File: config.mk
export PLATFORM = ihp-sg13g2
export DESIGN_NAME = gpio_mux_wb
export DESIGN_NICKNAME = d
export VERILOG_FILES = /design/src/rtl/gpio_mux_pkg.sv /design/src/rtl/gpio_mux_pin_sel.sv /design/src/rtl/gpio_mux_wb.sv
export SDC_FILE = /design/constraint.sdc
export NUM_CORES = 2
export LEC_CHECK = 0
export ABC_AREA = 1
export BUFFER_PORTS_ARGS = -buffer_cell sg13g2_buf_2
export CAP_MARGIN = 20
export CORE_MARGIN = 22
export CORE_UTILIZATION = 60
export CTS_CLUSTER_DIAMETER = 40
export DETAILED_ROUTE_END_ITERATION = 8
export PLACE_DENSITY = 0.94
export SYNTH_ARGS = -nofsm -noshare
export SYNTH_HDL_FRONTEND = slang
export SYNTH_SLANG_ARGS = --single-unit
File: constraint.sdc
create_clock -name wb_clk_i -period 2.69 [get_ports wb_clk_i]
set_input_delay 0.269 -clock wb_clk_i [delete_from_list [all_inputs] [get_ports wb_clk_i]]
set_output_delay 0.269 -clock wb_clk_i [all_outputs]
set_load 0.05 [all_outputs]
File: src/rtl/gpio_mux_pkg.sv
// Shared constants for the per-pin GPIO multiplexer: register map, select field layout, FSM states.
// Latency: n/a (declarations only).
// Backpressure: n/a.
package gpio_mux_pkg;

    // Register offsets inside the 256-byte window
    localparam logic [7:0] SEL_BASE   = 8'h00;
    localparam logic [7:0] CTRL_OFF   = 8'h40;
    localparam logic [7:0] STATUS_OFF = 8'h44;

    // Select field layout: eight 4-bit fields per 32-bit SEL word
    localparam int SEL_FIELD_W   = 4;
    localparam int PINS_PER_WORD = 8;

    // Commit sequencer states
    localparam logic [1:0] ST_IDLE  = 2'd0;
    localparam logic [1:0] ST_BLANK = 2'd1;
    localparam logic [1:0] ST_APPLY = 2'd2;

    // STATUS register bits
    localparam int STAT_BUSY_BIT = 0;
    localparam int STAT_DROP_BIT = 1;

    // Effective owner of a pin: out-of-range selects behave as parked
    function automatic logic [SEL_FIELD_W-1:0] sel_eff(input logic [SEL_FIELD_W-1:0] sel,
                                                       input logic [SEL_FIELD_W-1:0] num_teams);
        return (sel > num_teams) ? '0 : sel;
    endfunction

endpackage

File: src/rtl/gpio_mux_pin_sel.sv
// Combinational selector for one pin: picks the owning team's out/oeb, parks when unowned.
// Latency: 0 cycles (pure combinational).
// Backpressure: none.
module gpio_mux_pin_sel
    import gpio_mux_pkg::*;
#(
    parameter int NUM_TEAMS = 12
) (
    input  logic [SEL_FIELD_W-1:0] sel_i,
    input  logic [NUM_TEAMS-1:0]   team_out_i,
    input  logic [NUM_TEAMS-1:0]   team_oeb_i,
    output logic                   pin_out_o,
    output logic                   pin_oeb_o
);

    // Select 0 and any value above NUM_TEAMS match no team, leaving the pin parked
    always_comb begin
        pin_out_o = 1'b0;
        pin_oeb_o = 1'b1;
        for (int t = 1; t <= NUM_TEAMS; t++) begin
            if (sel_i == SEL_FIELD_W'(t)) begin
                pin_out_o = team_out_i[t-1];
                pin_oeb_o = team_oeb_i[t-1];
            end
        end
    end

endmodule

File: src/rtl/gpio_mux_wb.sv
// Wishbone-controlled per-pin GPIO mux with staged selects and a blanking commit sequence.
// Latency: bus ack 1 cycle after request; designs_* to gpio_* 1 cycle (registered).
// Backpressure: at most one ack per two cycles; writes during a commit are acked and dropped.
module gpio_mux_wb
    import gpio_mux_pkg::*;
#(
    parameter int          NUM_TEAMS    = 12,
    parameter int          NUM_PINS     = 34,
    parameter logic [31:0] BASE_ADDR    = 32'h3000_0000,
    parameter int          BLANK_CYCLES = 4
) (
    input  logic                          wb_clk_i,
    input  logic                          wb_rst_i,
    input  logic                          wbs_stb_i,
    input  logic                          wbs_cyc_i,
    input  logic                          wbs_we_i,
    input  logic [3:0]                    wbs_sel_i,
    input  logic [31:0]                   wbs_dat_i,
    input  logic [31:0]                   wbs_adr_i,
    output logic                          wbs_ack_o,
    output logic [31:0]                   wbs_dat_o,
    input  logic [NUM_TEAMS*NUM_PINS-1:0] designs_gpio_out,
    input  logic [NUM_TEAMS*NUM_PINS-1:0] designs_gpio_oeb,
    output logic [NUM_PINS-1:0]           gpio_out,
    output logic [NUM_PINS-1:0]           gpio_oeb,
    output logic                          busy_o
);

    localparam logic [SEL_FIELD_W-1:0] TEAMS_W = SEL_FIELD_W'(NUM_TEAMS);
    localparam logic [7:0]             CNT_INIT = 8'(BLANK_CYCLES - 1);

    logic [SEL_FIELD_W-1:0] shadow_q [NUM_PINS];
    logic [SEL_FIELD_W-1:0] shadow_d [NUM_PINS];
    logic [SEL_FIELD_W-1:0] active_q [NUM_PINS];
    logic [SEL_FIELD_W-1:0] active_d [NUM_PINS];
    logic [NUM_PINS-1:0]    mask_q, mask_d;
    logic [1:0]             state_q, state_d;
    logic [7:0]             cnt_q, cnt_d;
    logic                   drop_q, drop_d;
    logic                   ack_q, ack_d;
    logic [31:0]            dat_q, dat_d;
    logic [NUM_PINS-1:0]    gpio_out_q, gpio_out_d;
    logic [NUM_PINS-1:0]    gpio_oeb_q, gpio_oeb_d;
    logic [NUM_PINS-1:0]    pin_out, pin_oeb;
    logic [31:0]            rd_data;

    // Bus decode; misaligned offsets fall into the "ack, read 0" space
    logic       in_win, req, wr, busy;
    logic       hit_sel, hit_ctrl, hit_status;
    logic       sel_wr, commit_req, drop_clr, drop_set;
    logic [7:0] off;
    logic [3:0] sel_word;

    assign in_win     = (wbs_adr_i[31:8] == BASE_ADDR[31:8]);
    assign off        = wbs_adr_i[7:0];
    assign sel_word   = off[5:2];
    assign req        = wbs_cyc_i & wbs_stb_i & in_win & ~ack_q;
    assign wr         = req & wbs_we_i;
    assign busy       = (state_q != ST_IDLE);
    assign hit_sel    = (off[7:6] == SEL_BASE[7:6]) && (off[1:0] == 2'b00);
    assign hit_ctrl   = (off == CTRL_OFF);
    assign hit_status = (off == STATUS_OFF);
    assign sel_wr     = wr & hit_sel;
    assign commit_req = wr & hit_ctrl & wbs_sel_i[0] & wbs_dat_i[0];
    assign drop_clr   = wr & hit_status & wbs_sel_i[0] & wbs_dat_i[STAT_DROP_BIT];
    assign drop_set   = busy & (sel_wr | commit_req);

    // Read mux: SEL words gather their fields, STATUS reports busy/drop, all else reads 0
    always_comb begin
        rd_data = '0;
        if (hit_sel) begin
            for (int p = 0; p < NUM_PINS; p++) begin
                if (sel_word == 4'(p / PINS_PER_WORD)) begin
                    rd_data[SEL_FIELD_W*(p % PINS_PER_WORD) +: SEL_FIELD_W] = shadow_q[p];
                end
            end
        end else if (hit_status) begin
            rd_data[STAT_BUSY_BIT] = busy;
            rd_data[STAT_DROP_BIT] = drop_q;
        end
    end

    // Shadow writes, drop flag and commit sequencer next-state
    always_comb begin
        shadow_d = shadow_q;
        active_d = active_q;
        mask_d   = mask_q;
        state_d  = state_q;
        cnt_d    = cnt_q;
        drop_d   = drop_q;
        ack_d    = req;
        dat_d    = req ? rd_data : 32'h0;

        if (sel_wr && !busy) begin
            for (int p = 0; p < NUM_PINS; p++) begin
                if (sel_word == 4'(p / PINS_PER_WORD) && wbs_sel_i[(p % PINS_PER_WORD) / 2]) begin
                    shadow_d[p] = wbs_dat_i[SEL_FIELD_W*(p % PINS_PER_WORD) +: SEL_FIELD_W];
                end
            end
        end

        // A new drop wins over a same-cycle clear
        if (drop_clr) drop_d = 1'b0;
        if (drop_set) drop_d = 1'b1;

        case (state_q)
            ST_IDLE: begin
                if (commit_req) begin
                    state_d = ST_BLANK;
                    cnt_d   = CNT_INIT;
                    for (int p = 0; p < NUM_PINS; p++) begin
                        mask_d[p] = (sel_eff(shadow_q[p], TEAMS_W) != sel_eff(active_q[p], TEAMS_W));
                    end
                end
            end
            ST_BLANK: begin
                if (cnt_q == 8'd0) state_d = ST_APPLY;
                else               cnt_d   = cnt_q - 8'd1;
            end
            ST_APPLY: begin
                active_d = shadow_q;
                mask_d   = '0;
                state_d  = ST_IDLE;
            end
            default: begin
                mask_d  = '0;
                state_d = ST_IDLE;
            end
        endcase
    end

    // Per-pin selectors driven from the next-state select so blanking aligns with busy
    for (genvar p = 0; p < NUM_PINS; p++) begin : g_pin
        logic [NUM_TEAMS-1:0] team_out, team_oeb;
        for (genvar t = 0; t < NUM_TEAMS; t++) begin : g_team
            assign team_out[t] = designs_gpio_out[t*NUM_PINS + p];
            assign team_oeb[t] = designs_gpio_oeb[t*NUM_PINS + p];
        end
        gpio_mux_pin_sel #(.NUM_TEAMS(NUM_TEAMS)) u_pin_sel (
            .sel_i      (active_d[p]),
            .team_out_i (team_out),
            .team_oeb_i (team_oeb),
            .pin_out_o  (pin_out[p]),
            .pin_oeb_o  (pin_oeb[p])
        );
    end

    // Pins being re-routed are forced to high-Z with output low
    always_comb begin
        gpio_out_d = pin_out & ~mask_d;
        gpio_oeb_d = pin_oeb | mask_d;
    end

    // State, bus response and pin output registers
    always_ff @(posedge wb_clk_i) begin
        if (wb_rst_i) begin
            for (int p = 0; p < NUM_PINS; p++) begin
                shadow_q[p] <= '0;
                active_q[p] <= '0;
            end
            mask_q     <= '0;
            state_q    <= ST_IDLE;
            cnt_q      <= '0;
            drop_q     <= 1'b0;
            ack_q      <= 1'b0;
            dat_q      <= '0;
            gpio_out_q <= '0;
            gpio_oeb_q <= '1;
        end else begin
            shadow_q   <= shadow_d;
            active_q   <= active_d;
            mask_q     <= mask_d;
            state_q    <= state_d;
            cnt_q      <= cnt_d;
            drop_q     <= drop_d;
            ack_q      <= ack_d;
            dat_q      <= dat_d;
            gpio_out_q <= gpio_out_d;
            gpio_oeb_q <= gpio_oeb_d;
        end
    end

    assign wbs_ack_o = ack_q;
    assign wbs_dat_o = dat_q;
    assign gpio_out  = gpio_out_q;
    assign gpio_oeb  = gpio_oeb_q;
    assign busy_o    = busy;

endmodule

### After elaboration in Yosys (flattened, before gate mapping)

Index checks and enable logic that the tools add are counted.

| storage, ports and cells | value |
|---|---|
| flip-flop bits (word level) | 418 |
| output and inout port bits | 102 |

| operators by class | value |
|---|---|
| reductions and logical operators | 49 |
| bitwise logic cells | 19 |
| $add $sub $neg | 1 |
| mux-type cells | 931 |
| equal/unequal tests | 454 |
| $lt $le $gt $ge | 68 |

Operators by type and width:

| cell | count |
|---|---|
| $mux W1 | 818 |
| $eq A4 B4 Y1 const B | 170 |
| $eq A4 B3 Y1 const B | 137 |
| $mux W4 | 102 |
| $eq A4 B2 Y1 const B | 70 |
| $gt A4 B4 Y1 const B | 68 |
| $eq A4 B1 Y1 const B | 35 |
| $mux W136 | 1 |
| $ne A4 B4 Y1 | 34 |
| $pmux W34 S2 | 1 |
| $reduce_and A2 Y1 | 18 |
| $and A34 B34 Y34 | 1 |
| $mux W34 | 1 |
| $not A34 Y34 | 1 |
| $or A34 B34 Y34 | 1 |
| $eq A24 B22 Y1 const B | 1 |
| $logic_and A1 B1 Y1 | 19 |
| $eq A8 B7 Y1 const B | 2 |
| $mux W8 | 2 |
| $pmux W8 S2 | 1 |
| $and A1 B1 Y1 | 12 |
| $logic_not A8 Y1 | 1 |
| $mux W2 | 4 |
| $sub A8 B1 Y8 const B | 1 |
| other kinds (13) | 21 |

### Longest topological paths before layout

| logic depth | value |
|---|---|
| depth after elaboration | 16 |
| depth in mapped cells | 21 |
| gate-level depth less buffers | 16 |

### Hierarchy

Synthesis repeated with hierarchy kept, for this count alone.

| second synthesis, totals | value |
|---|---|
| cell total of the unflattened synthesis | 5000 |
| area, all modules | 60794.6 µm² |

Modules (own cells, without submodules):

| module | seq. area each (µm²) | area an instance (µm²) | cells each | instances |
|---|---|---|---|---|
| gpio_mux_wb | 20477.3 | 43302.1 | 3020 | 1 |
| gpio_mux_pin_sel at g_pin[0].u_pin_sel ... | 0.0 | 513.5 | 58 | 33 |
| gpio_mux_pin_sel at g_pin[27].u_pin_sel | 0.0 | 547.9 | 66 | 1 |

### Worst setup path before layout

OpenSTA, ideal clock, no wires.

| timing path | value |
|---|---|
| path type | register to register |
| from | reg state_q[0] |
| to | reg gpio_oeb_q[1], in the netlist gpio_oeb[1] |
| buffers on the path | 6 |
| period minus slack after synthesis | 1534 ps |
| data required time | 2564 ps |
| cell stages (with the launch flop) | 18 |
| setup slack | 1156 ps |
| arrival | 1408 ps |
| cells stage by stage | dfrbpq_1 -> inv_2 -> buf_8 -> nand2_2 -> buf_8 -> buf_16 -> buf_16 -> buf_16 -> o21ai_1 -> nor2_2 -> and2_1 -> buf_4 -> nor3_2 -> nand2_2 -> nand2_2 -> nand2_2 -> and2_1 -> o21ai_1 |

| between the ends | value |
|---|---|
| longest elaborated chain between the ends | 16 |

Ends and longest elaborated chain:

| element | RTL line | source |
|---|---|---|
| start: declaration | gpio_mux_wb.sv:37 | `logic [1:0] state_q, state_d;` |
| start signal: assignment | gpio_mux_wb.sv:173 | `state_q <= state_d;` |
| $eq A2 B2 Y1 | gpio_mux_wb.sv:106 | `case (state_q)` |
| $mux W136 | gpio_mux_wb.sv:106 |  |
| $eq A4 B1 Y1 | gpio_mux_pin_sel.sv:21 | `if (sel_i == SEL_FIELD_W'(t)) begin` |
| $mux W1 (12 in series) | gpio_mux_pin_sel.sv:21 |  |
| $or A34 B34 Y34 * | gpio_mux_wb.sv:151 | `gpio_oeb_d = pin_oeb \| mask_d;` |
| end signal: assignment | gpio_mux_wb.sv:179 | `gpio_oeb_q <= gpio_oeb_d;` |
| end: declaration | gpio_mux_wb.sv:43 | `logic [NUM_PINS-1:0] gpio_oeb_q, gpio_oeb_d;` |

Every way passes the cells marked *; elsewhere a longest branch is shown, timed or not.
A chain may end at the register's enable or synchronous reset.

### Worst setup path after layout

| timing path | value |
|---|---|
| from | reg state_q[0] |
| to | reg gpio_oeb_q[20], in the netlist gpio_oeb[20] |

Same word-level chain as after synthesis.

==> impl_metrics.csv <==
group,metric,value,unit
outcome,outcome,"complete, but fails checks",
outcome,violations,"fanout limit",
clocking,root_buffer,"buf_16",
worst_setup_path,worstPathMaxFanout,8,
routing,drc_errors,0,
logic_synthesis,synth.ff_latch_count,418,
layout,fin_nets,7606,
global_route,use_metal3,26.4,%
power,ir_drop,14200,uV
logic_synthesis,yosysSeqAreaShare,32.6,%
worst_setup_path,end_kind,"register",
clocking,cts-resized-gates,0,
global_route,grt_overflow,0,
run,drv_cap,0,
logic_synthesis,synth.cell_area,62800,um^2
floorplan,n_tap_cell,0,
routing,wl,187,mm
routing,dr.pass1.iters,5,
timing,tightest_slew,0.549,ns
layout,area_delta_synth_final,26.7,%
timing,whs,0.0848,ns
timing,slew_headroom,78.1,%
clocking,cts_made_buffers,117,
global_route,grt_max_degree,17,
global_route,grt_busiest_layer,"Metal2",
floorplan,coreArea,104000,um^2
clocking,cts_hold_buffers,0,
clocking,cts.sinks,418,
logic_synthesis,synth_ff_type,"dfrbpq_1",
placed_design,dpl_cell_area,72500,um^2
floorplan,die_y,368,um
placed_design,gp_congestion,0.675,
floorplan,die_area,135000,um^2
floorplan,rows,85,
layout,mostFrequentLayoutCells,"nand2_1 (1169), buf_2 (1002), inv_1 (602)",
global_route,grt_antenna_before_repair,0,
logic_synthesis,synth_cells,5332,
layout,antenna_cells,0,
power,powerDensity,252,nW/um^2
timing,fmax,454,MHz
layout,fin_util,76.7,%
logic_synthesis,yosys_warnings,1,
timing,drv_slew,0,
timing,finClkSkew,0.0156,ns
timing,hold_viol,0,
layout,final_area,79600,um^2
layout,drive_above_1_share,23.2,%
min_path,hold_class,"in -> reg",
clocking,cts_setup_buffers,0,
floorplan,start_util,60.5,%
global_route,grt_pass1_wl,275,mm
global_route,use_metal4,2.10,%
floorplan,pin_count,991,
timing,drv_fanout,1,
routing,drt-initial-drc-count,2894,
worst_setup_path,timing_worst_setup_path_type,"reg -> reg",
clocking,cts_tree,"built",
timing,tns,0,ns
worst_setup_path,worstSetupStartpointType,"register",
global_route,grt_pass1_vias,37900,
placed_design,portBuffers,990,
clocking,clock_path_buffers,3,
clocking,clock_latency,0.35,ns
worst_setup_path,arrival,2.44,ns
clocking,clk_pin_slew,0.03,ns
clocking,htree_levels,4,
layout,nFillCells,4604,
timing,rsz0062_at_grt,"no",
worst_setup_path,worstPathRequired,2.93,ns
timing,period_needed,2.20,ns
floorplan,fp.dieW,368,um
power,p_leak,2.09,uW
global_route,grt_use_total,17.4,%
routing,vias,40094,
routing,ant_nets,0,
timing,setup_viol,0,
timing,period_share,81.8,%
routing,via_per_inst,5.89,
layout,final_common_cell,"nand2_1",
placed_design,dp_hpwl,153,mm
global_route,use_metal2,42.9,%
logic_synthesis,avgSynthCellArea,11.8,um^2
logic_synthesis,ys_types,34,
routing,wl_per_cell,27.5,um
==> layer usage <==
layer,wire (um),part of all wire (%),vias to the layer above
Metal1,-,-,19757
Metal4,18300,9.8,30
Metal3,78900,42,2431
Metal2,89700,48,17876
Metal5,299,0.16,-
==> through the flow <==
stage,instances,setup slack (ns),total power [uW]
after floorplan,5749,1.16,8620
after CTS,6804,0.576,20000
final,6804,0.489,20100
after global placement,6598,0.586,9130
after detailed placement,6598,0.498,9140
after global routing,6804,0.339,20400
==> flip-flops by register name (all words and copies together) (netlist names) <==
| signal | count |
|---|---|
| cnt_q | 8 |
| shadow_q | 136 |
| wbs_ack_o | 1 |
| gpio_oeb | 34 |
| wbs_dat_o | 32 |
| state_q | 2 |
| gpio_out | 34 |
| drop_q | 1 |
| mask_q | 34 |
| active_q | 136 |
==> cell usage after synthesis, types with 3 or more instances <==
library cell / n / area share (%)
nand3b_1: 93 / 1.9
inv_4: 3 / 0.052
nor2b_1: 137 / 2.0
buf_8: 28 / 1.1
buf_1: 221 / 2.6
dfrbpq_1: 418 / 33
and2_1: 59 / 0.85
and4_1: 6 / 0.14
and3_1: 14 / 0.28
nand2b_1: 20 / 0.29
a22oi_1: 97 / 1.7
inv_1: 589 / 5.1
buf_16: 15 / 1.1
a21oi_1: 307 / 4.4
nor4_1: 42 / 0.73
xnor2_1: 74 / 1.7
inv_2: 27 / 0.31
nor2_2: 209 / 3.6
buf_2: 82 / 1.2
o21ai_1: 181 / 2.6
nand2_1: 1169 / 14
nand2_2: 131 / 2.3
nand3_1: 379 / 5.5
nor2_1: 572 / 6.6
xor2_1: 64 / 1.5
nand4_1: 26 / 0.45
a221oi_1: 43 / 0.99
nor3_2: 6 / 0.16
nor3_1: 290 / 4.2
buf_4: 24 / 0.55
==> cell type report <==
type                            instances  area (um^2)  area share, %
Clock buffer                          153         6640           8.34
Sequential cell                       418        20500           25.7
Inverter                              619         3430           4.32
Clock inverter                         53          445          0.559
Multi-Input combinational cell       3924        34800           43.8
Timing Repair Buffer                 1219        10700           13.4
Tie cell                              418         3030           3.81
==> worst max-delay path: stages (launching register included) <==
cell      delay [ns]
dfrbpq_1        0.20
inv_2           0.10
buf_1           0.23
buf_1           0.22
buf_1           0.20
buf_1           0.19
nand3_1         0.12
nand2_1         0.12
nor2_2          0.09
nand2_1         0.05
inv_1           0.06
nor2_1          0.10
nand2_1         0.08
nand2_1         0.04
nand2_1         0.05
nand2_1         0.04
nand2_1         0.04
nand2_1         0.04
nand2_1         0.06
nand2_1         0.04
==> logic make-up (layout without fill, tap and decap cells) <==
family	after synthesis	after routing	synth area share [%]
AO/OA/AOI/OAI	630	630	9.76
buffers and inverters	989	2044	11.9
AND/OR/NAND/NOR	3156	3156	42.5
flip-flops	418	418	32.6
XOR/XNOR	138	138	3.19
other	1	418	0.0116
==> where the power goes <==
group          internal [uW]  switching, uW
combinational            399            362
sequential              8350    0.000000281
clock                   7970           2980
total                  16700           3340
==> path summary, 6_finish.rpt <==
| check | start | end | slack, ns | depth (start not counted) |
|---|---|---|---|---|
| setup / recovery | state_q[0] | gpio_oeb[20] | 0.49 | 19 |
| hold / removal | wb_rst_i | active_q[3] | 0.08 | 2 |
| setup reg to reg | state_q[0] | gpio_oeb[20] | 0.49 | 19 |
| hold reg to reg | cnt_q[7] | cnt_q[7] | 0.30 | 2 |
(Power assumes the default switching activity.)
